**src/rtl/branch_ctrl_pkg.sv**
```systemverilog
// Shared definitions for the branch resolution controller:
// B-type funct3 encodings, the controller state enum and the default datapath width.
package branch_ctrl_pkg;

  localparam int XLEN_DEFAULT = 32;

  localparam logic [2:0] F3_BEQ  = 3'b000;
  localparam logic [2:0] F3_BNE  = 3'b001;
  localparam logic [2:0] F3_BLT  = 3'b100;
  localparam logic [2:0] F3_BGE  = 3'b101;
  localparam logic [2:0] F3_BLTU = 3'b110;
  localparam logic [2:0] F3_BGEU = 3'b111;

  typedef enum logic [1:0] {
    IDLE     = 2'd0,
    EVAL     = 2'd1,
    REDIRECT = 2'd2,
    FLUSH    = 2'd3
  } br_state_e;

endpackage

```
**src/rtl/branch_ctrl_if.sv**
```systemverilog
// Request channel into the branch controller: one branch/jump op per
// in_valid/in_ready handshake together with its operands.
//   master: issuing stage (drives op, samples in_ready)
//   slave : branch_ctrl  (samples op, drives in_ready)
interface branch_ctrl_if #(
  parameter int XLEN = 32
) ();
  logic            in_valid;
  logic            in_ready;
  logic            is_jal;
  logic            is_jalr;
  logic [2:0]      funct3;
  logic [XLEN-1:0] pc;
  logic [XLEN-1:0] imm;
  logic [XLEN-1:0] rs1_data;
  logic [XLEN-1:0] rs2_data;

  modport master (
    output in_valid, is_jal, is_jalr, funct3, pc, imm, rs1_data, rs2_data,
    input  in_ready
  );

  modport slave (
    input  in_valid, is_jal, is_jalr, funct3, pc, imm, rs1_data, rs2_data,
    output in_ready
  );
endinterface

```
**src/rtl/branch_ctrl_cond_eval.sv**
```systemverilog
// Branch condition evaluator (purely combinational).
//   a_i, b_i   : registered operands
//   funct3_i   : B-type condition; funct3_i[1] selects unsigned compare
//   is_jump_i  : JAL/JALR, always taken, funct3 ignored
//   taken_o    : branch taken
//   illegal_o  : reserved B-type funct3 (010/011); forces not-taken
module branch_ctrl_cond_eval
  import branch_ctrl_pkg::*;
#(
  parameter int XLEN = XLEN_DEFAULT
) (
  input  logic [XLEN-1:0] a_i,
  input  logic [XLEN-1:0] b_i,
  input  logic [2:0]      funct3_i,
  input  logic            is_jump_i,
  output logic            taken_o,
  output logic            illegal_o
);

  logic br_un;
  logic eq;
  logic lt;

  always_comb begin
    br_un     = funct3_i[1];
    eq        = (a_i == b_i);
    lt        = br_un ? (a_i < b_i) : ($signed(a_i) < $signed(b_i));
    taken_o   = 1'b0;
    illegal_o = 1'b0;
    if (is_jump_i) begin
      taken_o = 1'b1;
    end else begin
      case (funct3_i)
        F3_BEQ:          taken_o = eq;
        F3_BNE:          taken_o = !eq;
        F3_BLT, F3_BLTU: taken_o = lt;
        F3_BGE, F3_BGEU: taken_o = !lt;
        default:         illegal_o = 1'b1;
      endcase
    end
  end

endmodule

```
**src/rtl/branch_ctrl.sv**
```systemverilog
// Branch resolution sequencer for the execute stage.
//   clk, rst_n      : core clock, async active-low reset
//   req (slave)     : op handshake + operands, in_ready high only in IDLE
//   kill            : abandon the op in flight / block an accept
//   redirect_valid  : 1-cycle pulse, fetch loads redirect_pc
//   redirect_pc     : branch target
//   link_pc         : pc+4, valid with done
//   flush           : squash younger front-end ops, FLUSH_CYCLES wide
//   done            : 1-cycle pulse, op resolved
//   misalign        : 1-cycle pulse, taken target not word aligned
//   illegal         : 1-cycle pulse, reserved B-type funct3
//   branch_cnt      : resolved ops (wraps)
//   taken_cnt       : redirects issued (wraps)
//
// state    | meaning
// IDLE     | waiting for an op, in_ready=1
// EVAL     | compare registered operands, emit done/link, pick path
// REDIRECT | launch redirect + first flush cycle (visible next cycle)
// FLUSH    | hold flush for the remaining FLUSH_CYCLES-1 cycles
//
// All outputs are registered, so a state's effect shows one cycle later:
// done appears 2 cycles after accept, redirect_valid 3 cycles after accept.
// The final flush cycle overlaps IDLE, which is what gives a taken op an
// issue interval of FLUSH_CYCLES+2.
module branch_ctrl
  import branch_ctrl_pkg::*;
#(
  parameter int XLEN         = XLEN_DEFAULT,
  parameter int FLUSH_CYCLES = 2,
  parameter int CNT_W        = 32
) (
  input  logic             clk,
  input  logic             rst_n,
  branch_ctrl_if.slave     req,
  input  logic             kill,
  output logic             redirect_valid,
  output logic [XLEN-1:0]  redirect_pc,
  output logic [XLEN-1:0]  link_pc,
  output logic             flush,
  output logic             done,
  output logic             misalign,
  output logic             illegal,
  output logic [CNT_W-1:0] branch_cnt,
  output logic [CNT_W-1:0] taken_cnt
);

  localparam int FCNT_W = (FLUSH_CYCLES > 1) ? $clog2(FLUSH_CYCLES) : 1;
  localparam logic [FCNT_W-1:0] FCNT_LOAD = FCNT_W'(FLUSH_CYCLES - 1);

  br_state_e        state_q, state_d;
  logic             is_jal_q, is_jalr_q;
  logic [2:0]       funct3_q;
  logic [XLEN-1:0]  pc_q, imm_q, rs1_q, rs2_q;
  logic [FCNT_W-1:0] fcnt_q, fcnt_d;
  logic             redirect_valid_q, redirect_valid_d;
  logic             flush_q, flush_d;
  logic             done_q, done_d;
  logic             misalign_q, misalign_d;
  logic             illegal_q, illegal_d;
  logic [XLEN-1:0]  redirect_pc_q, redirect_pc_d;
  logic [XLEN-1:0]  link_pc_q, link_pc_d;
  logic [CNT_W-1:0] branch_cnt_q, branch_cnt_d;
  logic [CNT_W-1:0] taken_cnt_q, taken_cnt_d;
  logic             accept, taken, illegal_op;
  logic [XLEN-1:0]  target;

  assign req.in_ready = (state_q == IDLE);
  assign accept       = req.in_valid && req.in_ready && !kill;

  branch_ctrl_cond_eval #(.XLEN(XLEN)) u_cond (
    .a_i       (rs1_q),
    .b_i       (rs2_q),
    .funct3_i  (funct3_q),
    .is_jump_i (is_jal_q || is_jalr_q),
    .taken_o   (taken),
    .illegal_o (illegal_op)
  );

  // JALR drops bit0 before the alignment check on bit1.
  assign target = is_jalr_q ? ((rs1_q + imm_q) & {{(XLEN-1){1'b1}}, 1'b0})
                            : (pc_q + imm_q);

  always_ff @(posedge clk or negedge rst_n) begin
    if (!rst_n) begin
      is_jal_q  <= 1'b0;
      is_jalr_q <= 1'b0;
      funct3_q  <= '0;
      pc_q      <= '0;
      imm_q     <= '0;
      rs1_q     <= '0;
      rs2_q     <= '0;
    end else if (accept) begin
      is_jal_q  <= req.is_jal;
      is_jalr_q <= req.is_jalr;
      funct3_q  <= req.funct3;
      pc_q      <= req.pc;
      imm_q     <= req.imm;
      rs1_q     <= req.rs1_data;
      rs2_q     <= req.rs2_data;
    end
  end

  always_ff @(posedge clk or negedge rst_n) begin
    if (!rst_n) begin
      state_q          <= IDLE;
      fcnt_q           <= '0;
      redirect_valid_q <= 1'b0;
      flush_q          <= 1'b0;
      done_q           <= 1'b0;
      misalign_q       <= 1'b0;
      illegal_q        <= 1'b0;
      redirect_pc_q    <= '0;
      link_pc_q        <= '0;
      branch_cnt_q     <= '0;
      taken_cnt_q      <= '0;
    end else begin
      state_q          <= state_d;
      fcnt_q           <= fcnt_d;
      redirect_valid_q <= redirect_valid_d;
      flush_q          <= flush_d;
      done_q           <= done_d;
      misalign_q       <= misalign_d;
      illegal_q        <= illegal_d;
      redirect_pc_q    <= redirect_pc_d;
      link_pc_q        <= link_pc_d;
      branch_cnt_q     <= branch_cnt_d;
      taken_cnt_q      <= taken_cnt_d;
    end
  end

  always_comb begin
    state_d          = state_q;
    fcnt_d           = (fcnt_q != '0) ? fcnt_q - FCNT_W'(1) : '0;
    flush_d          = (fcnt_q != '0);
    redirect_valid_d = 1'b0;
    done_d           = 1'b0;
    misalign_d       = 1'b0;
    illegal_d        = 1'b0;
    redirect_pc_d    = redirect_pc_q;
    link_pc_d        = link_pc_q;
    branch_cnt_d     = branch_cnt_q;
    taken_cnt_d      = taken_cnt_q;

    case (state_q)
      IDLE: begin
        if (accept) state_d = EVAL;
      end
      EVAL: begin
        done_d       = 1'b1;
        illegal_d    = illegal_op;
        link_pc_d    = pc_q + XLEN'(4);
        branch_cnt_d = branch_cnt_q + CNT_W'(1);
        state_d      = IDLE;
        if (taken) begin
          if (target[1]) begin
            misalign_d = 1'b1;
          end else begin
            redirect_pc_d = target;
            state_d       = REDIRECT;
          end
        end
      end
      REDIRECT: begin
        redirect_valid_d = 1'b1;
        flush_d          = 1'b1;
        fcnt_d           = FCNT_LOAD;
        taken_cnt_d      = taken_cnt_q + CNT_W'(1);
        state_d          = (FLUSH_CYCLES > 1) ? FLUSH : IDLE;
      end
      FLUSH: begin
        // Leave one cycle early: the last flush cycle is already registered.
        if (fcnt_q <= FCNT_W'(1)) state_d = IDLE;
      end
      default: state_d = IDLE;
    endcase

    if (kill) begin
      state_d          = IDLE;
      fcnt_d           = '0;
      flush_d          = 1'b0;
      redirect_valid_d = 1'b0;
      done_d           = 1'b0;
      misalign_d       = 1'b0;
      illegal_d        = 1'b0;
      redirect_pc_d    = redirect_pc_q;
      link_pc_d        = link_pc_q;
      branch_cnt_d     = branch_cnt_q;
      taken_cnt_d      = taken_cnt_q;
    end
  end

  assign redirect_valid = redirect_valid_q;
  assign redirect_pc    = redirect_pc_q;
  assign link_pc        = link_pc_q;
  assign flush          = flush_q;
  assign done           = done_q;
  assign misalign       = misalign_q;
  assign illegal        = illegal_q;
  assign branch_cnt     = branch_cnt_q;
  assign taken_cnt      = taken_cnt_q;

endmodule

```
**src/flat_wrapper.sv**
```systemverilog
// flat-port wrapper written by rule: the top's interface ports become plain ports
module branch_ctrl_flat import branch_ctrl_pkg::*;
#(
  parameter int XLEN         = XLEN_DEFAULT,
  parameter int FLUSH_CYCLES = 2,
  parameter int CNT_W        = 32
)
  (clk, rst_n, kill, redirect_valid, redirect_pc, link_pc, flush, done, misalign, illegal, branch_cnt, taken_cnt, req_in_valid, req_is_jal, req_is_jalr, req_funct3, req_pc, req_imm, req_rs1_data, req_rs2_data, req_in_ready);
  branch_ctrl_if #(.XLEN(XLEN)) req_i ();
  input  logic clk;
  input  logic rst_n;
  input  logic kill;
  output logic redirect_valid;
  output logic [XLEN-1:0] redirect_pc;
  output logic [XLEN-1:0] link_pc;
  output logic flush;
  output logic done;
  output logic misalign;
  output logic illegal;
  output logic [CNT_W-1:0] branch_cnt;
  output logic [CNT_W-1:0] taken_cnt;
  input wire logic [$bits(req_i.in_valid)-1:0] req_in_valid;
  input wire logic [$bits(req_i.is_jal)-1:0] req_is_jal;
  input wire logic [$bits(req_i.is_jalr)-1:0] req_is_jalr;
  input wire logic [$bits(req_i.funct3)-1:0] req_funct3;
  input wire logic [$bits(req_i.pc)-1:0] req_pc;
  input wire logic [$bits(req_i.imm)-1:0] req_imm;
  input wire logic [$bits(req_i.rs1_data)-1:0] req_rs1_data;
  input wire logic [$bits(req_i.rs2_data)-1:0] req_rs2_data;
  output wire logic [$bits(req_i.in_ready)-1:0] req_in_ready;
  assign req_i.in_valid = req_in_valid;
  assign req_i.is_jal = req_is_jal;
  assign req_i.is_jalr = req_is_jalr;
  assign req_i.funct3 = req_funct3;
  assign req_i.pc = req_pc;
  assign req_i.imm = req_imm;
  assign req_i.rs1_data = req_rs1_data;
  assign req_i.rs2_data = req_rs2_data;
  assign req_in_ready = req_i.in_ready;
  branch_ctrl #(.XLEN(XLEN), .FLUSH_CYCLES(FLUSH_CYCLES), .CNT_W(CNT_W)) u_core (.clk(clk), .rst_n(rst_n), .req(req_i), .kill(kill), .redirect_valid(redirect_valid), .redirect_pc(redirect_pc), .link_pc(link_pc), .flush(flush), .done(done), .misalign(misalign), .illegal(illegal), .branch_cnt(branch_cnt), .taken_cnt(taken_cnt));
endmodule
```
**config.mk**
```make
export PLATFORM = ihp-sg13g2
export DESIGN_NAME = branch_ctrl_flat
export DESIGN_NICKNAME = d
export VERILOG_FILES = /design/src/rtl/branch_ctrl_pkg.sv /design/src/rtl/branch_ctrl_if.sv /design/src/rtl/branch_ctrl_cond_eval.sv /design/src/rtl/branch_ctrl.sv /design/src/flat_wrapper.sv
export SDC_FILE = /design/constraint.sdc
export NUM_CORES = 1
export LEC_CHECK = 0
export ABC_AREA = 1
export BUFFER_PORTS_ARGS = -buffer_cell sg13g2_buf_2
export CAP_MARGIN = 20
export CORE_MARGIN = 17
export CORE_UTILIZATION = 50
export DETAILED_ROUTE_END_ITERATION = 10
export PLACE_DENSITY = 0.7
export SLEW_MARGIN = 10
export SYNTH_ARGS = -nofsm -noshare
export SYNTH_HDL_FRONTEND = slang
export SYNTH_SLANG_ARGS = --single-unit
```
**constraint.sdc**
```tcl
create_clock -name clk -period 5 [get_ports clk]
set_input_delay 0.25 -clock clk [delete_from_list [all_inputs] [get_ports clk]]
set_output_delay 0.25 -clock clk [all_outputs]
set_load 0.01 [all_outputs]
```
==> flow_metrics.py, run 1 <==
metrics = {
    "logic_synthesis": {
        "dominantRegCellSynth": "dfrbpq_1",
        "synth_cell_types": 40,
        "syn_area_per_cell_um2": 14.6,
        "synthTopCellsByArea": "dfrbpq_1 48%, nand2_1 8.3%, a21oi_1 7.0%",
        "yosysSeqAreaShare": 0.478,
        "synth_nets": 2015,
        "synth_top_area_share": 0.478,
        "yosysWarnings": 1,
        "ys_seq_elements": 267,
        "synth_area_um2": 27300,
        "syn_inst": 1878,
        "synth_area_leader_cell": "dfrbpq_1",
    },
    "routing": {
        "vias_per_cell": 5.68,
        "vias": 12700,
        "drt_iter0_markers": 535,
        "final_antenna_net_count": 0,
        "dr.pass1.iters": 4,
        "drc_errors": 0,
        "drt-total-wl_mm": 55.8,
        "wl_per_cell_um": 24.9,
    },
    "timing": {
        "min_period_ps": 3740,
        "final.setup.tns_ps": 0,
        "rsz0062_at_grt": "no",
        "setup_viol": 0,
        "drv_fanout": 0,
        "finalHoldViolCount": 0,
        "slew_headroom": 0.873,
        "worstMarginPinSlew_ps": 318,
        "fin_crit_sh": 0.747,
        "worst_hold_slack_ps": 109,
        "max_freq_mhz": 268,
        "finClkSkew_ps": 16.5,
        "drv_slew": 0,
    },
    "pwr": {
        "power_leakage_nw": 1560,
        "peakVddDrop_mv": 20.7,
        "p_per_area_nw_per_um2": 241,
    },
    "grt": {
        "overflow": 0,
        "first_global_vias": 13100,
        "grt_start_max_net_pins": 9,
        "grt_usage": 0.101,
        "antenna_found_initial": 0,
        "grt_pass1_wl_mm": 86.8,
    },
    "worst_setup_path": {
        "critPathCaptureType": "register",
        "crit_path_start": "u_core.pc_q[2]",
        "slowest_stage": "dfrbpq_1",
        "cpMostUsedCell": "inv_4",
        "max_stage_delay_ps": 230,
        "worstSetupPathType": "reg -> reg",
        "critPathMaxFanout": 5,
        "arrival_ps": 3910,
        "required_ps": 5180,
        "start_kind": "register",
        "reg2reg_slack_ps": 1260,
        "r2r-start": "u_core.pc_q[2]",
    },
    "die": {
        "die_area_um2": 71700,
        "die_w_um": 268,
        "start_util": 0.508,
        "core-area_um2": 53800,
        "taps": 0,
        "die_h_um": 268,
        "io_pins": 271,
        "row_count": 61,
    },
    "cells_and_area": {
        "layout_commonest_cell": "nand2_1",
        "diodes": 0,
        "nets": 2372,
        "syn_to_final_growth_pct": 16.4,
        "drive_gt1_frac": 0.220,
        "layout_common_cells": "312 x nand2_1, 269 x buf_2, 267 x dfrbpq_1",
    },
    "cts": {
        "post-cts-setup-buffers": 0,
        "cts_hold_buffers": 0,
        "cts_resized": 0,
        "root_buffer": "buf_8",
        "cts_sinks": 267,
        "cts_made_buffers": 43,
        "clk_path_buf_depth": 3,
        "clk_latency_ps": 310,
        "clk_pin_slew_ps": 20,
        "htreeDepth": 3,
        "cts_tree": "done",
    },
    "status": {
        "outcome": "finished, final reports clean",
    },
    "placement": {
        "dpl.hpwl_mm": 45.9,
        "gp_congestion": 0.521,
        "port_buffers": 269,
    },
    "hold_path": {
        "hold_path_startpoint": "kill",
        "holdCritPathClass": "in -> reg",
    },
    "run": {
        "max-cap-violations": 0,
    },
}
-- layout make-up --
type | count | area (um2)
Fill cell | 2948 | 22000
Sequential cell | 267 | 13100
Multi-Input combinational cell | 1249 | 11600
Timing Repair Buffer | 376 | 3220
Clock buffer | 50 | 2070
Inverter | 297 | 1900
Tie cell | 1 | 7.26
-- cell usage after synthesis, drive strengths merged, types with 2 or more instances --
cell type and instances:
dfrbpq 267, o21ai 58, nand4 3, nor4 3, nand2b 21, a21o 10
nand3 93, nand2 380, nand3b 29, a22oi 13, inv 297, xor2 24
buf 64, a21oi 214, xnor2 58, nor3 19, a221oi 2, and3 3
and2 5, nor2 249, mux2 35, nor2b 29
-- per-stage QoR --
| stage | area (um2) | worst slack (ps) | cells | util | power (W) |
|---|---|---|---|---|---|
| final | 31800 | 1260 | 2240 | 0.592 | 0.00768 |
| after global routing | 31800 | 839 | 2240 | 0.592 | 0.00806 |
| after CTS | 31800 | 1240 | 2240 | 0.592 | 0.00770 |
| after detailed placement | 29800 | 1280 | 2190 | 0.553 | 0.00572 |
| after global placement | 29800 | 1340 | 2190 | 0.553 | 0.00567 |
| after floorplan | 27300 | 1710 | 1878 | - | 0.00510 |
-- state kept, by name (all words and copies together) (netlist names), 2 cells and up --
signal and flops:
u_core.rs2_q 32, u_core.link_pc 32, u_core.taken_cnt 32, u_core.redirect_pc 31, u_core.pc_q 32, u_core.funct3_q 3, u_core.branch_cnt 32, u_core.imm_q 32
u_core.rs1_q 32, u_core.state_q 2
-- cells by family (layout without fill, tap and decap cells) --
| family | Yosys count | after routing | synth area share |
|---|---|---|---|
| flip-flops | 267 | 267 | 0.478 |
| other | 1 | 1 | 0.000265 |
| AND/OR/NAND/NOR | 835 | 835 | 0.254 |
| buffers and inverters | 361 | 723 | 0.0986 |
| XOR/XNOR | 82 | 82 | 0.0435 |
| multiplexers | 35 | 35 | 0.0235 |
| AO/OA/AOI/OAI | 297 | 297 | 0.102 |
-- metal layers --
metal   GRT usage  wire length [um]
Metal5          0                68
Metal3      0.162             24500
Metal4    0.00108               831
Metal2      0.250             30400
-- path summary, 6_finish.rpt --
path / depth (start not counted) / endpoint
worst max-delay path: 41 / u_core.link_pc[31]
worst min-delay path: 2 / u_core.flush
worst max register to register: 41 / u_core.link_pc[31]
worst min register to register: 1 / u_core.branch_cnt[31]
max in group asynchronous: 6 / u_core.branch_cnt[16]
min in group asynchronous: 1 / u_core.imm_q[22]
-- critical path, delay by kind of cell (launching register included) --
family | cells | cell delay [ps]
buffers and inverters | 15 | 650
AOI/OAI and AO/OA | 1 | 60
and+or+nand+nor | 24 | 2540
xor gates and xnor gates | 1 | 110
DFF | 1 | 230
-- power breakdown --
part | switching, W | internal, W
Clock | 0.000654 | 0.00132
Combinational | 0.00113 | 0.000790
Sequential | 0.000254 | 0.00353
(Power assumes the default switching activity.)
==> run 2, diff against run 1 <==
--- a/config.mk
+++ b/config.mk
@@ -11,7 +11,7 @@
 export CORE_MARGIN = 17
 export CORE_UTILIZATION = 50
 export DETAILED_ROUTE_END_ITERATION = 10
-export PLACE_DENSITY = 0.7
+export PLACE_DENSITY = 0.73
 export SLEW_MARGIN = 10
 export SYNTH_ARGS = -nofsm -noshare
 export SYNTH_HDL_FRONTEND = slang
==> constraint.sdc (replaced) <==
create_clock -name clk -period 3 [get_ports clk]
set_input_delay 0.15 -clock clk [delete_from_list [all_inputs] [get_ports clk]]
set_output_delay 0.15 -clock clk [all_outputs]
set_load 0.01 [all_outputs]
==> run 2 against run 1 <==
  * The flow now finishes with violations (setup timing)
  * Sequential power is 66% higher
  * Non-clock buffer count up 330
  * Clock power is 67% higher
  * Fmax is 11% higher
  * Critical path type unchanged
  * Global-route usage up 0.68 points
  * Via count rose by 15%
  * Worst setup slack worse by 1600 ps
==> flow_metrics.py, run 2 (synthesis gave the netlist of run 1 again) <==
metrics = {
    "timing": {
        "drv_slew": 0,
        "final.setup.tns_ps": -3370,
        "setup_viol": 17,
        "min_period_ps": 3380,
        "finClkSkew_ps": 12.1,
        "max_freq_mhz": 296,
        "fin_crit_sh": 1.13,
        "worstMarginPinSlew_ps": 335,
        "worst_hold_slack_ps": 29.9,
        "rsz0062_at_grt": "yes",
        "finalHoldViolCount": 0,
        "fin_ws_ps": -381,
        "drv_fanout": 0,
        "slew_headroom": 0.866,
    },
    "pwr": {
        "power_leakage_nw": 1440,
        "peakVddDrop_mv": 17.6,
        "total_power_w": 0.0133,
        "p_per_area_nw_per_um2": 382,
    },
    "routing": {
        "drt-total-wl_mm": 62.4,
        "vias_per_cell": 5.67,
        "drc_errors": 0,
        "wl_metal4_mm": 2.90,
        "vias": 14600,
        "final_antenna_net_count": 0,
        "wl_per_cell_um": 24.3,
        "drt_iter0_markers": 759,
        "wl_metal2_mm": 33.3,
        "metal3_length_mm": 26.2,
        "dr.pass1.iters": 5,
    },
    "cells_and_area": {
        "layout_commonest_cell": "buf_1",
        "filler_cell_count": 2643,
        "syn_to_final_growth_pct": 27.7,
        "layout_common_cells": "367 x buf_1, 309 x nand2_1, 284 x buf_2",
        "nets": 2702,
        "final_cells": 2570,
        "diodes": 0,
        "drive_gt1_frac": 0.212,
    },
    "die": {
        "die_w_um": 268,
        "row_count": 61,
        "core-area_um2": 53800,
        "taps": 0,
        "die_h_um": 268,
        "die_area_um2": 71700,
        "io_pins": 271,
        "start_util": 0.508,
    },
    "cts": {
        "root_buffer": "buf_8",
        "cts_made_buffers": 43,
        "htreeDepth": 3,
        "cts_tree": "done",
        "cts_sinks": 267,
        "clk_pin_slew_ps": 30,
        "clk_latency_ps": 310,
        "clk_path_buf_depth": 3,
    },
    "placement": {
        "dpl.hpwl_mm": 47.6,
        "port_buffers": 269,
        "dpl.cell_count": 2308,
        "gp_congestion": 0.528,
        "place_ws_ps": -198,
    },
    "hold_path": {
        "holdCritPathClass": "in -> reg",
    },
    "grt": {
        "antenna_found_initial": 0,
        "grt_start_max_net_pins": 9,
        "grt_pass1_wl_mm": 93.3,
        "first_global_vias": 14200,
        "overflow": 0,
        "grt_usage": 0.108,
    },
    "worst_setup_path": {
        "required_ps": 3180,
        "max_stage_delay_ps": 200,
        "arrival_ps": 3560,
        "slowest_stage": "dfrbpq_2",
        "critPathMaxFanout": 4,
        "start_kind": "register",
        "critPathCaptureType": "register",
        "cpMostUsedCell": "buf_1",
        "worstSetupPathType": "reg -> reg",
    },
    "status": {
        "outcome": "finished with violations",
        "violations": "setup timing",
    },
    "run": {
        "max-cap-violations": 0,
    },
}
## run 2: changes by cell type in the layout (fill, tap and decap cells not counted), sizes merged
cell,before,now
buf,426,709
dlygate4sd3,0,47
## run 2: layout make-up
class                      instances  area, um2  area share
tie                                1       7.26    0.000208
sequential                       267      13100       0.375
multi-input combinational       1249      11700       0.334
timing repair buffer             706       6160       0.176
clock buffer                      50       2070      0.0594
inverter                         297       1900      0.0545
## run 2: power breakdown
group          internal [W]  switching [W]
clock network       0.00220        0.00109
registers           0.00589       0.000424
logic               0.00163        0.00210
## run 2: critical path: cells and delay by family, from the launching register on
family,cells,cell delay (ps)
buffers and inverters,30,1850
and+or+nand+nor,13,1030
DFF,1,200
xor gates and xnor gates,1,90
AOI/OAI and AO/OA,1,70
## run 2: path summary, 6_finish.rpt
| kind | start | endpoint | slack (ps) | depth (start not counted) |
|---|---|---|---|---|
| setup / recovery | u_core.pc_q[2] | u_core.link_pc[17] | -380 | 45 |
| hold / removal | req_rs1_data[26] | u_core.rs1_q[26] | 30 | 3 |
| setup reg to reg | u_core.pc_q[2] | u_core.link_pc[17] | -380 | 45 |
| hold reg to reg | u_core.taken_cnt[31] | u_core.taken_cnt[31] | 280 | 1 |
| max in group asynchronous | rst_n | u_core.taken_cnt[24] | 1920 | 5 |
| min in group asynchronous | rst_n | u_core.link_pc[22] | 80 | 1 |
## run 2: repair_timing
item,4_1_cts,5_1_grt
pin swaps,13,39
endpoints found under the hold margin,31,16
endpoints found under the setup margin,12,39
setup buffers,94,111
hold buffers,31,16
gates resized for setup,8,42
## run 2: per-layer routing
metal / share of wire / up-vias / global-route usage
Metal5: 0 / - / 0
Metal4: 0.047 / 0 / 0.00353
Metal3: 0.42 / 430 / 0.167
Metal2: 0.53 / 6654 / 0.272
Metal1: - / 7495 / -
## run 2: through the flow
step	area [um2]	util
detailed placement	30700	0.570
CTS	33900	0.631
global placement	30700	0.570
floorplan	27400	-
finish	34900	0.649
global route	34900	0.649
==> run 3, diff against run 2 <==
--- a/config.mk
+++ b/config.mk
@@ -9,9 +9,9 @@
 export BUFFER_PORTS_ARGS = -buffer_cell sg13g2_buf_2
 export CAP_MARGIN = 20
 export CORE_MARGIN = 17
-export CORE_UTILIZATION = 50
+export CORE_UTILIZATION = 52
 export DETAILED_ROUTE_END_ITERATION = 10
-export PLACE_DENSITY = 0.73
+export PLACE_DENSITY = 0.76
 export SLEW_MARGIN = 10
 export SYNTH_ARGS = -nofsm -noshare
 export SYNTH_HDL_FRONTEND = slang
==> run 3 against run 2 <==
  * The run still ends with setup timing unresolved
  * Clock power is essentially flat
  * Routed wire length grew 4.9%
  * Die area shrank 3.4%
  * Register-to-register slack lost 80 ps
  * Final cell count grew 0.58%
  * First-iteration DRC count grew 43%
  * Via count grew 2.4%
  * Largest power group unchanged
==> flow_metrics.py, run 3 (synthesis gave the netlist of run 1 again) <==
metrics = {
    "placement": {
        "port_buffers": 269,
        "dpl.hpwl_mm": 47.2,
        "place_ws_ps": -185,
        "gp_congestion": 0.532,
    },
    "routing": {
        "final_antenna_net_count": 0,
        "drt_iter0_markers": 1082,
        "drc_errors": 0,
        "vias_per_cell": 5.77,
        "drt-total-wl_mm": 65.4,
        "dr.pass1.iters": 5,
        "vias": 14900,
        "wl_per_cell_um": 25.3,
    },
    "grt": {
        "first_global_vias": 14600,
        "antenna_found_initial": 0,
        "overflow": 0,
        "grt_pass1_wl_mm": 98.1,
        "grt_usage": 0.119,
        "grt_start_max_net_pins": 9,
    },
    "cts": {
        "cts_made_buffers": 43,
        "htreeDepth": 3,
        "cts_tree": "done",
        "clk_latency_ps": 310,
        "cts_sinks": 267,
        "clk_pin_slew_ps": 30,
        "clk_path_buf_depth": 3,
        "root_buffer": "buf_8",
    },
    "pwr": {
        "power_leakage_nw": 1310,
        "total_power_w": 0.0137,
        "p_per_area_nw_per_um2": 388,
        "peakVddDrop_mv": 12.0,
    },
    "timing": {
        "slew_headroom": 0.766,
        "worstMarginPinSlew_ps": 586,
        "finalHoldViolCount": 0,
        "rsz0062_at_grt": "yes",
        "setup_viol": 14,
        "drv_slew": 0,
        "drv_fanout": 0,
        "finClkSkew_ps": 7.15,
        "max_freq_mhz": 289,
        "fin_ws_ps": -457,
        "min_period_ps": 3460,
        "final.setup.tns_ps": -3610,
        "fin_crit_sh": 1.15,
    },
    "die": {
        "taps": 0,
        "io_pins": 271,
        "start_util": 0.527,
        "die_area_um2": 69300,
        "row_count": 60,
        "core-area_um2": 51900,
        "die_w_um": 263,
        "die_h_um": 263,
    },
    "status": {
        "violations": "setup timing",
        "outcome": "finished with violations",
    },
    "cells_and_area": {
        "layout_common_cells": "355 x buf_1, 306 x nand2_1, 294 x buf_2",
        "drive_gt1_frac": 0.219,
        "nets": 2717,
        "syn_to_final_growth_pct": 29.0,
        "layout_commonest_cell": "buf_1",
        "diodes": 0,
    },
    "worst_setup_path": {
        "cpMostUsedCell": "buf_1",
        "critPathMaxFanout": 3,
        "critPathCaptureType": "register",
        "slowest_stage": "dfrbpq_1",
        "required_ps": 3190,
        "max_stage_delay_ps": 180,
        "worst-path-buf-inv": 28,
        "start_kind": "register",
        "arrival_ps": 3640,
        "crit_family": "buffers and inverters",
        "worstSetupPathType": "reg -> reg",
    },
    "run": {
        "max-cap-violations": 0,
    },
    "hold_path": {
        "holdCritPathClass": "in -> reg",
    },
}
## run 3: cell count changes in the layout (fill, tap and decap cells not counted), sizes merged
cell	before	now
buf	709	708
dlygate4sd3	47	63
## run 3: metal layers
layer / up-vias / global-route usage / routed length, um
Metal1: 7518 / - / -
Metal2: 6803 / 0.307 / 34700
Metal3: 600 / 0.176 / 26700
Metal4: 2 / 0.00571 / 3950
Metal5: - / 0 / 7
## run 3: what timing repair did
action	4_1_cts	5_1_grt
setup buffers	180	81
gates cloned	0	0
hold buffers	31	32
pin swaps	13	39
gates resized for setup	12	54
endpoints found under the hold margin	31	32
setup endpoints to repair	11	43
## run 3: cell type report
class	count	area [um2]
Inverter	297	1900
Sequential cell	267	13100
Multi-Input combinational cell	1249	11700
Fill cell	2458	16700
Tie cell	1	7.26
Clock buffer	50	2070
Timing Repair Buffer	721	6490
## run 3: path summary, 6_finish.rpt
| check | to | startpoint | slack (ps) | depth (start not counted) |
|---|---|---|---|---|
| setup / recovery | u_core.redirect_pc[11] | u_core.pc_q[0] | -460 | 44 |
| hold / removal | u_core.imm_q[21] | req_imm[21] | 30 | 3 |
| setup reg to reg | u_core.redirect_pc[11] | u_core.pc_q[0] | -460 | 44 |
| hold reg to reg | u_core.branch_cnt[31] | u_core.branch_cnt[31] | 280 | 1 |
| max in group asynchronous | u_core.imm_q[19] | rst_n | 1790 | 5 |
| min in group asynchronous | u_core.illegal | rst_n | 140 | 1 |
## run 3: worst register-to-register path, delay by kind of cell (launching register included)
family / cells / stage delay [ps]
flip-flops: 1 / 180
multiplexers: 1 / 130
buffers and inverters: 28 / 1910
AND/OR/NAND/NOR: 13 / 890
AO/OA/AOI/OAI: 2 / 180
## run 3: through the flow
step                      area, um2  cells   util  hold slack, ps
after global routing          35300   2585  0.679            1.41
after global placement        30700   2308  0.591             265
final                         35300   2585  0.679            32.1
after CTS                     34600   2569  0.666           0.534
after detailed placement      30700   2308  0.591             276
after floorplan               27400   1878      -             231
## run 3: report_power, final
part,switching [W],internal (W)
clock,0.00112,0.00220
sequential,0.000428,0.00589
combinational,0.00227,0.00179
